<file path="src/rtl/mult_seq_pkg.sv">
// Shared types and constants for the sequential shift-add multiplier that borrows the execute-stage ALU.
package mult_seq_pkg;

    localparam int MUL_WIDTH = 16;
    localparam logic [2:0] MUL_ALU_OP_ADD = 3'b100;

    typedef enum logic [1:0] {
        IDLE = 2'd0,
        RUN  = 2'd1,
        DONE = 2'd2
    } mulStateT;

endpackage

</file>
<file path="src/rtl/mult_seq_dp.sv">
// Multiplier datapath: accumulator, shifting multiplicand/multiplier, iteration counter and result register.
module mult_seq_dp
    import mult_seq_pkg::*;
#(
    parameter int WIDTH = MUL_WIDTH
) (
    input  logic             clk,
    input  logic             rst,
    input  logic             load,
    input  logic             step,
    input  logic             capture,
    input  logic [WIDTH-1:0] opA,
    input  logic [WIDTH-1:0] opB,
    input  logic [WIDTH-1:0] aluOut,
    output logic [WIDTH-1:0] acc,
    output logic [WIDTH-1:0] mcand,
    output logic             mplierLsb,
    output logic             last,
    output logic [WIDTH-1:0] result
);

    localparam int CNT_W = (WIDTH > 1) ? $clog2(WIDTH) : 1;

    logic [WIDTH-1:0] mplier;
    logic [CNT_W-1:0] cnt;

    assign mplierLsb = mplier[0];
    assign last      = (cnt == CNT_W'(WIDTH - 1));

    always_ff @(posedge clk or posedge rst) begin
        if (rst) begin
            acc    <= '0;
            mcand  <= '0;
            mplier <= '0;
            cnt    <= '0;
            result <= '0;
        end else begin
            if (load) begin
                acc    <= '0;
                mcand  <= opA;
                mplier <= opB;
                cnt    <= '0;
            end else if (step) begin
                acc    <= aluOut;
                mcand  <= mcand << 1;
                mplier <= mplier >> 1;
                cnt    <= cnt + CNT_W'(1);
            end
            // Final ALU sum is taken straight from the ALU so result is valid in the DONE cycle.
            if (capture) begin
                result <= aluOut;
            end
        end
    end

endmodule

</file>
<file path="src/rtl/mult_seq_ctrl.sv">
// Sequencer that owns the shared execute-stage ALU for WIDTH cycles to form the low half of a product.
module mult_seq_ctrl
    import mult_seq_pkg::*;
#(
    parameter int         WIDTH      = MUL_WIDTH,
    parameter logic [2:0] ALU_OP_ADD = MUL_ALU_OP_ADD
) (
    input  logic             clk,
    input  logic             rst,
    input  logic             start,
    input  logic [WIDTH-1:0] op_a,
    input  logic [WIDTH-1:0] op_b,
    input  logic             flush,
    input  logic [WIDTH-1:0] alu_out,
    output logic             alu_sel,
    output logic [WIDTH-1:0] alu_a,
    output logic [WIDTH-1:0] alu_b,
    output logic [2:0]       alu_op,
    output logic             inv_a,
    output logic             inv_b,
    output logic             cin,
    output logic             busy,
    output logic             stall,
    output logic             done,
    output logic [WIDTH-1:0] result
);

    mulStateT         state, stateNext;
    logic             load, step, capture;
    logic [WIDTH-1:0] acc, mcand;
    logic             mplierLsb, last;

    mult_seq_dp #(.WIDTH(WIDTH)) uDp (
        .clk       (clk),
        .rst       (rst),
        .load      (load),
        .step      (step),
        .capture   (capture),
        .opA       (op_a),
        .opB       (op_b),
        .aluOut    (alu_out),
        .acc       (acc),
        .mcand     (mcand),
        .mplierLsb (mplierLsb),
        .last      (last),
        .result    (result)
    );

    always_ff @(posedge clk or posedge rst) begin
        if (rst) begin
            state <= IDLE;
        end else begin
            state <= stateNext;
        end
    end

    always_comb begin
        stateNext = state;
        load      = 1'b0;
        step      = 1'b0;
        capture   = 1'b0;
        case (state)
            IDLE: begin
                if (start && !flush) begin
                    load      = 1'b1;
                    stateNext = RUN;
                end
            end
            RUN: begin
                step = 1'b1;
                if (last) begin
                    capture   = 1'b1;
                    stateNext = DONE;
                end
            end
            DONE:    stateNext = IDLE;
            default: stateNext = IDLE;
        endcase
        // Squash wins over everything, including the final capture.
        if (flush) begin
            stateNext = IDLE;
            load      = 1'b0;
            step      = 1'b0;
            capture   = 1'b0;
        end
    end

    // Operands are forced to zero whenever the execute mux is not selecting this block.
    assign alu_sel = (state == RUN);
    assign alu_a   = alu_sel ? acc : '0;
    assign alu_b   = (alu_sel && mplierLsb) ? mcand : '0;
    assign alu_op  = ALU_OP_ADD;
    assign inv_a   = 1'b0;
    assign inv_b   = 1'b0;
    assign cin     = 1'b0;

    assign busy  = (state != IDLE);
    assign stall = (state == RUN) || ((state == IDLE) && start && !flush);
    assign done  = (state == DONE) && !flush;

endmodule

</file>
<file path="config.mk">
export PLATFORM = ihp-sg13g2
export DESIGN_NAME = mult_seq_ctrl
export DESIGN_NICKNAME = d
export VERILOG_FILES = /design/src/rtl/mult_seq_pkg.sv /design/src/rtl/mult_seq_dp.sv /design/src/rtl/mult_seq_ctrl.sv
export SDC_FILE = /design/constraint.sdc
export NUM_CORES = 1
export LEC_CHECK = 0
export BUFFER_PORTS_ARGS = -buffer_cell sg13g2_buf_2
export CORE_ASPECT_RATIO = 1.2
export CORE_UTILIZATION = 53
export DETAILED_ROUTE_END_ITERATION = 10
export GPL_ROUTABILITY_DRIVEN = 0
export PLACE_DENSITY = 0.78
export SYNTH_ARGS = -nofsm -noshare
export SYNTH_HDL_FRONTEND = slang
export SYNTH_SLANG_ARGS = --single-unit
</file>
<file path="constraint.sdc">
create_clock -name clk -period 1.9 [get_ports clk]
set_input_delay 0.095 -clock clk [delete_from_list [all_inputs] [get_ports clk]]
set_output_delay 0.095 -clock clk [all_outputs]
set_load 0.01 [all_outputs]
</file>
After elaboration in Yosys (flattened, before gate mapping)

Index checks and enable logic that the tools add are counted.

Register bits after elaboration: 70
Logic and storage cells: 45
Input bits: 52

Muxes and demuxes: 22
Reduce and logical (&&, ||, !) cells: 11
Eq/ne operators: 5
Add/sub/neg operators: 1

Operators by type and width:

| kind                                          | count |
|---|---|
| two-way mux 16 bit                            | 8 |
| two-way mux 1 bit                             | 8 |
| two-way mux 4 bit                             | 2 |
| two-way mux 2 bit                             | 3 |
| logical AND 1 bit                             | 5 |
| adder 4 x 1 -> 4 bit, second input constant   | 1 |
| == test 4 bit, second input constant          | 1 |
| one-hot mux 2 bit (2 select lines)            | 1 |
| nonzero test 2 bit                            | 2 |
| != test 3 x 2 -> 1 bit, second input constant | 1 |
| != test 3 bit, second input constant          | 1 |
| == test 2 x 1 -> 1 bit, second input constant | 1 |
| == test 2 bit, second input constant          | 1 |
| zero test 2 bit                               | 1 |
| AND reduction 2 bit                           | 1 |
| zero test 1 bit                               | 1 |
| logical OR 1 bit                              | 1 |

Depth between registers and ports, before layout

Gate-level depths: netlist of the first run.

Depth after elaboration: 6
Depth in mapped cells: 7
Mapped depth without buffers: 4

By module

A second synthesis of the first run with hierarchy kept.

Cells, all modules: 356
Area, all modules: 6270.6 um^2

By module, submodules not included:

| module        | instances | cells an instance | sequential area each (um^2) | area each (um^2) |
|---|---|---|---|---|
| mult_seq_dp   | 1         | 293               | 3331.2                      | 5472.2 |
| mult_seq_ctrl | 1         | 63                | 98.0                        | 798.3 |

Worst setup path after synthesis of the first run

Ideal clock, no wire load.

Path kind: flip-flop to flip-flop
Start point: register uDp.cnt[1]
End point: register uDp.result[0]
Cell stages (with the launch flop): 5
Setup time: 0.122 ns
Period minus slack after synthesis: 1.066 ns
Buffers on the path: 1
Data arrival time: 0.944 ns
Setup slack: 0.834 ns
Cells stage by stage: dfrbpq_1 > nand4_1 > nor3_2 > buf_8 > mux2_1

Longest elaborated chain between the ends: 4

RTL lines:

| item                     | RTL line            | source |
|---|---|---|
| start: declaration       | mult_seq_dp.sv:25   | `logic [CNT_W-1:0] cnt;` |
| start signal: assignment | mult_seq_dp.sv:47   | `cnt <= cnt + CNT_W'(1);` |
| == test 4 bit            | mult_seq_dp.sv:28   | `assign last = (cnt == CNT_W'(WIDTH - 1));` |
| two-way mux 1 bit        | mult_seq_ctrl.sv:71 | `if (last) begin` |
| two-way mux 1 bit        | mult_seq_ctrl.sv:62 | `case (state)` |
| two-way mux 1 bit        | mult_seq_ctrl.sv:80 | `if (flush) begin` |
| end signal: assignment   | mult_seq_dp.sv:51   | `result <= aluOut;` |
| end: declaration         | mult_seq_dp.sv:19   | `output logic [WIDTH-1:0] result` |

No other way between the ends.
A chain may end at the register's enable or synchronous reset.

Final worst setup path of the first run

Start point: register state[1]
End point: output port alu_a[5]

Longest elaborated chain between the ends: 2

RTL lines:

| item                     | RTL line            | source |
|---|---|---|
| start: declaration       | mult_seq_ctrl.sv:28 | `mulStateT state, stateNext;` |
| start signal: assignment | mult_seq_ctrl.sv:53 | `state <= stateNext;` |
| == test 2 x 1 -> 1 bit   | mult_seq_ctrl.sv:89 | `assign alu_sel = (state == RUN);` |
| two-way mux 16 bit       | mult_seq_ctrl.sv:90 | `assign alu_a = alu_sel ? acc : '0;` |
| end: declaration         | mult_seq_ctrl.sv:16 | `output logic [WIDTH-1:0] alu_a,` |

No other way between the ends.

==> metrics.csv, run 1 <==
metric,value,unit
port buffer count,103,
clk root buf,buf_4,
Worst R2R Path Depth,4,
"Avg Cell Area, Syn",17.4,sq um
RSZ-0062 raised after global routing,no,
nets,616,
ant diodes,0,
Hold/Removal Path Class,in2reg,
DR DRC count,0,
"Clk pin slew, worst setup/hold paths",0.03,ns
Tcrit/Tclk final,0.830,
worst-skew pair later-pin latency,0.33,ns
pwr dens,469,nW/um^2
detailed-route wire length,14500,um
Bufs on Longest Clock Path,2,
Critical R2R Launch,uDp.cnt[0]$_DFFE_PP0P_,
routed len/inst,25.4,um
Leak Pwr,0.288,uW
failing checks,max-fanout violations,
max-cap viol count,0,
chip height,158,um
TritonRoute pass-1 iters,4,
GRT Overall Usage,0.0930,
Yosys top cell area share,0.513,
switch share,0.198,
# rows,32,
CTS H-Tree Depth,4,
"Setup violations, final",0,
Sink Count,70,
n_taps,0,
final hold violations,0,
CP Data Required Time,1.80,ns
Yosys Warn Count,1,
Comb power frac,0.155,
initial antenna violation count,0,
vias in the first global route,3533,
first-pass GRT wire length,23000,um
die area,21700,sq um
maximum VDD drop,7.52,mV
Iteration-0 DRC Markers,192,
CP Max Fanout,8,
CP Capture Type,primary output,
DP Area,7790,sq um
Mapped Cells,385,
Worst Hold Depth,3,
via count,3375,
#FFs+latches synth,70,
outcome,"finished, violations left",
cts repair resizes,0,
sequential power share,0.588,
Sw Pwr,811,uW
"commonest cells after routing, fill and taps aside","103 x buf_2, 70 x dfrbpq_1, 67 x buf_1",
design area,8720,sq um
# IOs,110,
Yosys top cell by area,dfrbpq_1,
Min-Delay Endpoint,uDp.mplier[2]$_DFFE_PP0P_,
total clock buffers created by CTS,17,
worst rel slew slack,0.842,
post-synth cell types,24,
layout cell share with drive strength beyond 1,0.212,
"Slew Viols, Final",0,
"Seq/Total Area, Yosys",0.513,
post-route ant nets,0,
Min-Delay Startpoint,op_b[2],
"most common cell after layout, fill and taps aside",buf_2,
pin count of the biggest net entering global routing,17,
via/cell ratio,5.90,
CP Launch Type,register,
Worst Setup Path Type,reg2out,
DIE WIDTH,138,um
R2R setup slack,0.53,ns
worst reg2reg path endpoint,uDp.result[15]$_DFFE_PP0P_,
clock group share of total power,0.257,
core footprint,12400,sq um
Initial Utilization,0.540,
Syn-to-layout area delta,30.5,%
Tmin final,1.58,ns
largest cells by area after synthesis,"dfrbpq_1 51%, and3_1 7.6%, mux2_1 4.9%",
Max Fclk,634,MHz
critical path arrival,1.48,ns
gr ovfl total,0,
CTS tree,built,
"Setup Fix Bufs, Post-CTS",0,
pins over their fanout limit,1,
Clock Skew,0.00602,ns
Setup TNS Final,0,ns
DP Wirelength,11100,um
slew of the pin with the lowest slew margin,0.397,ns
Pint,3280,uW
post-cts hold buffer count,30,
Post-Syn Area,6680,sq um
==> kinds of logic (layout without fill, tap and decap cells) <==
family                 Yosys count  after routing  share of synthesized area
and+or+nand+nor                133            133                      0.214
buffers and inverters           84            267                     0.0847
AOI/OAI and AO/OA               78             78                      0.138
DFF                             70             70                      0.513
muxes                           18             18                     0.0489
other                            2              6                    0.00217
==> registers in the layout, indices dropped and copies added, names as in the netlist <==
register,count
uDp.acc,16
uDp.mcand,16
uDp.mplier,16
uDp.result,16
uDp.cnt,4
state,2
==> cell usage after synthesis, drive strengths merged <==
library cell,number
nand3,2
nand2b,3
nor2,2
a21oi,3
nand4,2
a221oi,18
inv,40
and3,40
tielo,1
o21ai,13
nor2b,13
a22oi,25
or2,1
and2,25
nor3,26
dfrbpq,70
or3,19
a21o,19
mux2,18
tiehi,1
buf,44
==> power groups by stage <==
stage,sequential (uW),combinational (uW),clock [uW]
after detailed placement,2420,590,0
after floorplan,2400,389,0
after global routing,2430,704,1130
final,2410,636,1050
after CTS,2410,633,1070
after global placement,2420,573,0
==> critical path, stage by stage, from the launching register on <==
cell      delay [ns]
dfrbpq_1        0.19
nand2b_1        0.15
inv_1           0.11
buf_1           0.14
buf_1           0.17
buf_1           0.18
and2_1          0.12
buf_2           0.08
==> through the flow <==
step,hold WS (ns),setup WS (ns),total power [uW],instances,utilization
finish,0.0420,0.323,4090,572,0.705
floorplan,0.202,0.376,2790,389,-
detailed placement,0.271,0.562,3010,515,0.630
global route,0.0280,0.168,4260,572,0.705
CTS,0.0322,0.318,4110,572,0.705
global placement,0.270,0.623,2990,515,0.630
==> cell type report <==
cell class | instances | area, sq um
timing repair buffer | 200 | 1910
clock buffer | 17 | 392
fill | 595 | 3650
clock inverter | 10 | 54.4
tie | 6 | 43.5
multi-input combinational | 229 | 2670
inverter | 40 | 218
sequential | 70 | 3430
==> per-layer routing <==
layer | vias up | GRT usage | wire (um)
Metal1 | 1765 | - | -
Metal3 | 81 | 0.132 | 5900
Metal2 | 1529 | 0.259 | 8200
Metal4 | 0 | 0.000893 | 432
Metal5 | - | 0 | 0
==> worst max-delay path by stage <==
stage / startpoint / end / cells past startpoint
global placement: uDp.cnt[1]$_DFFE_PP0P_ / uDp.result[1]$_DFFE_PP0P_ / 4
finish: state[1]$_DFFE_PP0P_ / alu_a[5] / 7
global route: state[1]$_DFFE_PP0P_ / alu_a[6] / 7
floorplan: rst / state[0]$_DFFE_PP0P_ / 1
CTS: state[1]$_DFFE_PP0P_ / alu_a[5] / 7
detailed placement: uDp.cnt[1]$_DFFE_PP0P_ / uDp.result[3]$_DFFE_PP0P_ / 4
Power figures use the tool's default switching activity.
==> run 2: changes to the inputs <==
--- a/config.mk
+++ b/config.mk
@@ -5,12 +5,13 @@
 export SDC_FILE = /design/constraint.sdc
 export NUM_CORES = 1
 export LEC_CHECK = 0
+export ABC_AREA = 1
 export BUFFER_PORTS_ARGS = -buffer_cell sg13g2_buf_2
 export CORE_ASPECT_RATIO = 1.2
-export CORE_UTILIZATION = 53
+export CORE_UTILIZATION = 47
 export DETAILED_ROUTE_END_ITERATION = 10
 export GPL_ROUTABILITY_DRIVEN = 0
-export PLACE_DENSITY = 0.78
+export PLACE_DENSITY = 0.74
 export SYNTH_ARGS = -nofsm -noshare
 export SYNTH_HDL_FRONTEND = slang
 export SYNTH_SLANG_ARGS = --single-unit
==> constraint.sdc (replaced) <==
create_clock -name clk -period 1.4 [get_ports clk]
set_input_delay 0.07 -clock clk [delete_from_list [all_inputs] [get_ports clk]]
set_output_delay 0.07 -clock clk [all_outputs]
set_load 0.01 [all_outputs]
==> metrics.csv, run 2 <==
metric,value,unit
wire length on Metal2,7720,um
"Avg Cell Area, Syn",14.8,sq um
Yosys top cell by area,dfrbpq_1,
Layout Utilization,0.674,
"Slew Viols, Final",0,
Leak Pwr,0.320,uW
worst path bufs/invs,4,
DP Wirelength,10600,um
gr ovfl total,0,
# IOs,110,
via/cell ratio,5.27,
Max Fclk,783,MHz
critical path arrival,1.21,ns
n_taps,0,
CP Capture Type,primary output,
Post-Syn Area,6110,sq um
Metal3 wire length,6030,um
CP most frequent cell,buf_2,
worst rel slew slack,0.902,
Hold/Removal Path Class,in2reg,
clk root buf,buf_4,
Clock Skew,0.00617,ns
"Setup Fix Bufs, Post-CTS",0,
"Worst Setup Slack, final",0.123,ns
maximum VDD drop,6.18,mV
first-pass GRT wire length,21700,um
Final Power,5560,uW
CP Data Required Time,1.33,ns
Yosys Warn Count,1,
final-layout fill cell count,609,
"Seq/Total Area, Yosys",0.562,
ant diodes,0,
final hold violations,0,
"Clk pin slew, worst setup/hold paths",0.03,ns
Setup TNS Final,0,ns
#FFs+latches synth,70,
worst path cell trace,buf_2 -> inv_1 -> nor2_2 -> nand2_2 -> buf_2 -> nor2_1 -> buf_2,
dpl ws,0.152,ns
most frequent cell after synthesis,nand2_1,
total clock buffers created by CTS,17,
CP peak stage delay,0.21,ns
"most common cell after layout, fill and taps aside",nand2_1,
Syn-to-layout area delta,38.4,%
pin count of the biggest net entering global routing,17,
"Setup violations, final",0,
post-synth cell types,21,
DR DRC count,0,
Worst path slowest cell,dfrbpq_1,
failing checks,max-fanout violations,
Yosys top cell area share,0.562,
slew of the pin with the lowest slew margin,0.245,ns
Bufs on Longest Clock Path,2,
Initial Utilization,0.487,
top_reg_cell synth,dfrbpq_1,
CTS H-Tree Depth,4,
Iteration-0 DRC Markers,132,
initial antenna violation count,0,
CP Max Fanout,7,
chip height,160,um
DIE WIDTH,139,um
largest cells by area after synthesis,"dfrbpq_1 56%, nand2_1 17%, nand3_1 7.1%",
# rows,32,
worst-skew pair later-pin latency,0.33,ns
layout cell share with drive strength beyond 1,0.222,
post-route ant nets,0,
vias in the first global route,3384,
max-cap viol count,0,
nets,657,
routed len/inst,22.8,um
Tcrit/Tclk final,0.912,
TritonRoute pass-1 iters,4,
pwr dens,659,nW/um^2
Tmin final,1.28,ns
"commonest cells after routing, fill and taps aside","142 x nand2_1, 110 x buf_2, 70 x dfrbpq_1",
Worst Setup Path Type,reg2out,
CP Launch Type,register,
CTS tree,built,
pins over their fanout limit,1,
outcome,"finished, violations left",
Metal4 wire length,213,um
synth cell count leaders,"143 x nand2_1, 70 x dfrbpq_1, 48 x nand3_1, 31 x nor2_1, 29 x inv_1",
core footprint,12500,sq um
via count,3228,
detailed-route wire length,14000,um
port buffer count,103,
Mapped Cells,413,
GRT Overall Usage,0.0861,
Sink Count,70,
Crit path max-delay family,buffers and inverters,
die area,22200,sq um
run 2: cell count changes after synthesis, sizes merged, moves of 19 or more:
cell,change
and3,-40
a21o,-19
a22oi,-25
nand2,+145
nor2,+30
or3,-19
nand3,+46
nor3,-24
and2,-25
run 2: routing by layer:
metal | vias up | part of all wire | GRT usage
Metal1 | 1737 | - | -
Metal3 | 56 | 0.43 | 0.133
Metal2 | 1433 | 0.55 | 0.221
Metal5 | - | 0.00021 | 0
Metal4 | 2 | 0.015 | 0.000415
run 2: final timing paths:
kind                                                 start                          to  slack [ns]  cells past startpoint
worst max-delay path                  state[0]$_DFFE_PP0P_                   alu_b[11]        0.12                      7
worst min-delay path                                 start  uDp.mplier[14]$_DFFE_PP0P_        0.05                      4
worst max register to register        state[0]$_DFFE_PP0P_    uDp.mcand[3]$_DFFE_PP0P_        0.20                      7
worst min register to register  uDp.result[11]$_DFFE_PP0P_  uDp.result[11]$_DFFE_PP0P_        0.29                      2
max in group asynchronous                              rst   uDp.mcand[11]$_DFFE_PP0P_        0.60                      5
min in group asynchronous                              rst  uDp.result[11]$_DFFE_PP0P_        0.34                      3
run 2: where the power goes:
part	switching [uW]	internal (uW)
Clock	559	881
Combinational	388	390
Sequential	135	3210
Total	1080	4480
run 2: worst min-delay path: cells and delay by family:
kind | cells | cell delay, ns
buf+inv | 1 | 0.07
simple gates | 3 | 0.17
run 2: cells by family (layout without fill, tap and decap cells):
logic type,Yosys count,in the layout,synth area share
other cells,2,6,0.00238
xor+xnor,1,1,0.00238
compound gates,26,26,0.0386
buf+inv,60,256,0.0666
simple gates,254,254,0.328
flops,70,70,0.562
run 2: layout make-up:
class	count	area, sq um	share of cell area
Sequential cell	70	3430	0.406
Tie cell	6	43.5	0.00515
Inverter	31	178	0.0210
Clock buffer	17	392	0.0464
Timing Repair Buffer	198	2090	0.247
Multi-Input combinational cell	281	2260	0.268
Clock inverter	10	54.4	0.00644
run 2: stage by stage:
step	instances	area, sq um	hold slack [ns]
4_1_cts	613	8440	0.0416
3_5_place_dp	538	7200	0.246
5_1_grt	613	8450	0.0521
3_3_place_gp	538	7200	0.241
6_report	613	8450	0.0514
2_1_floorplan	417	6140	0.167
run 2: repair_timing:
item                                    in CTS  in global routing
endpoints found under the setup margin      15                 15
endpoints found under the hold margin       64                  0
hold buffers                                48                  0
gates resized for setup                      2                  3
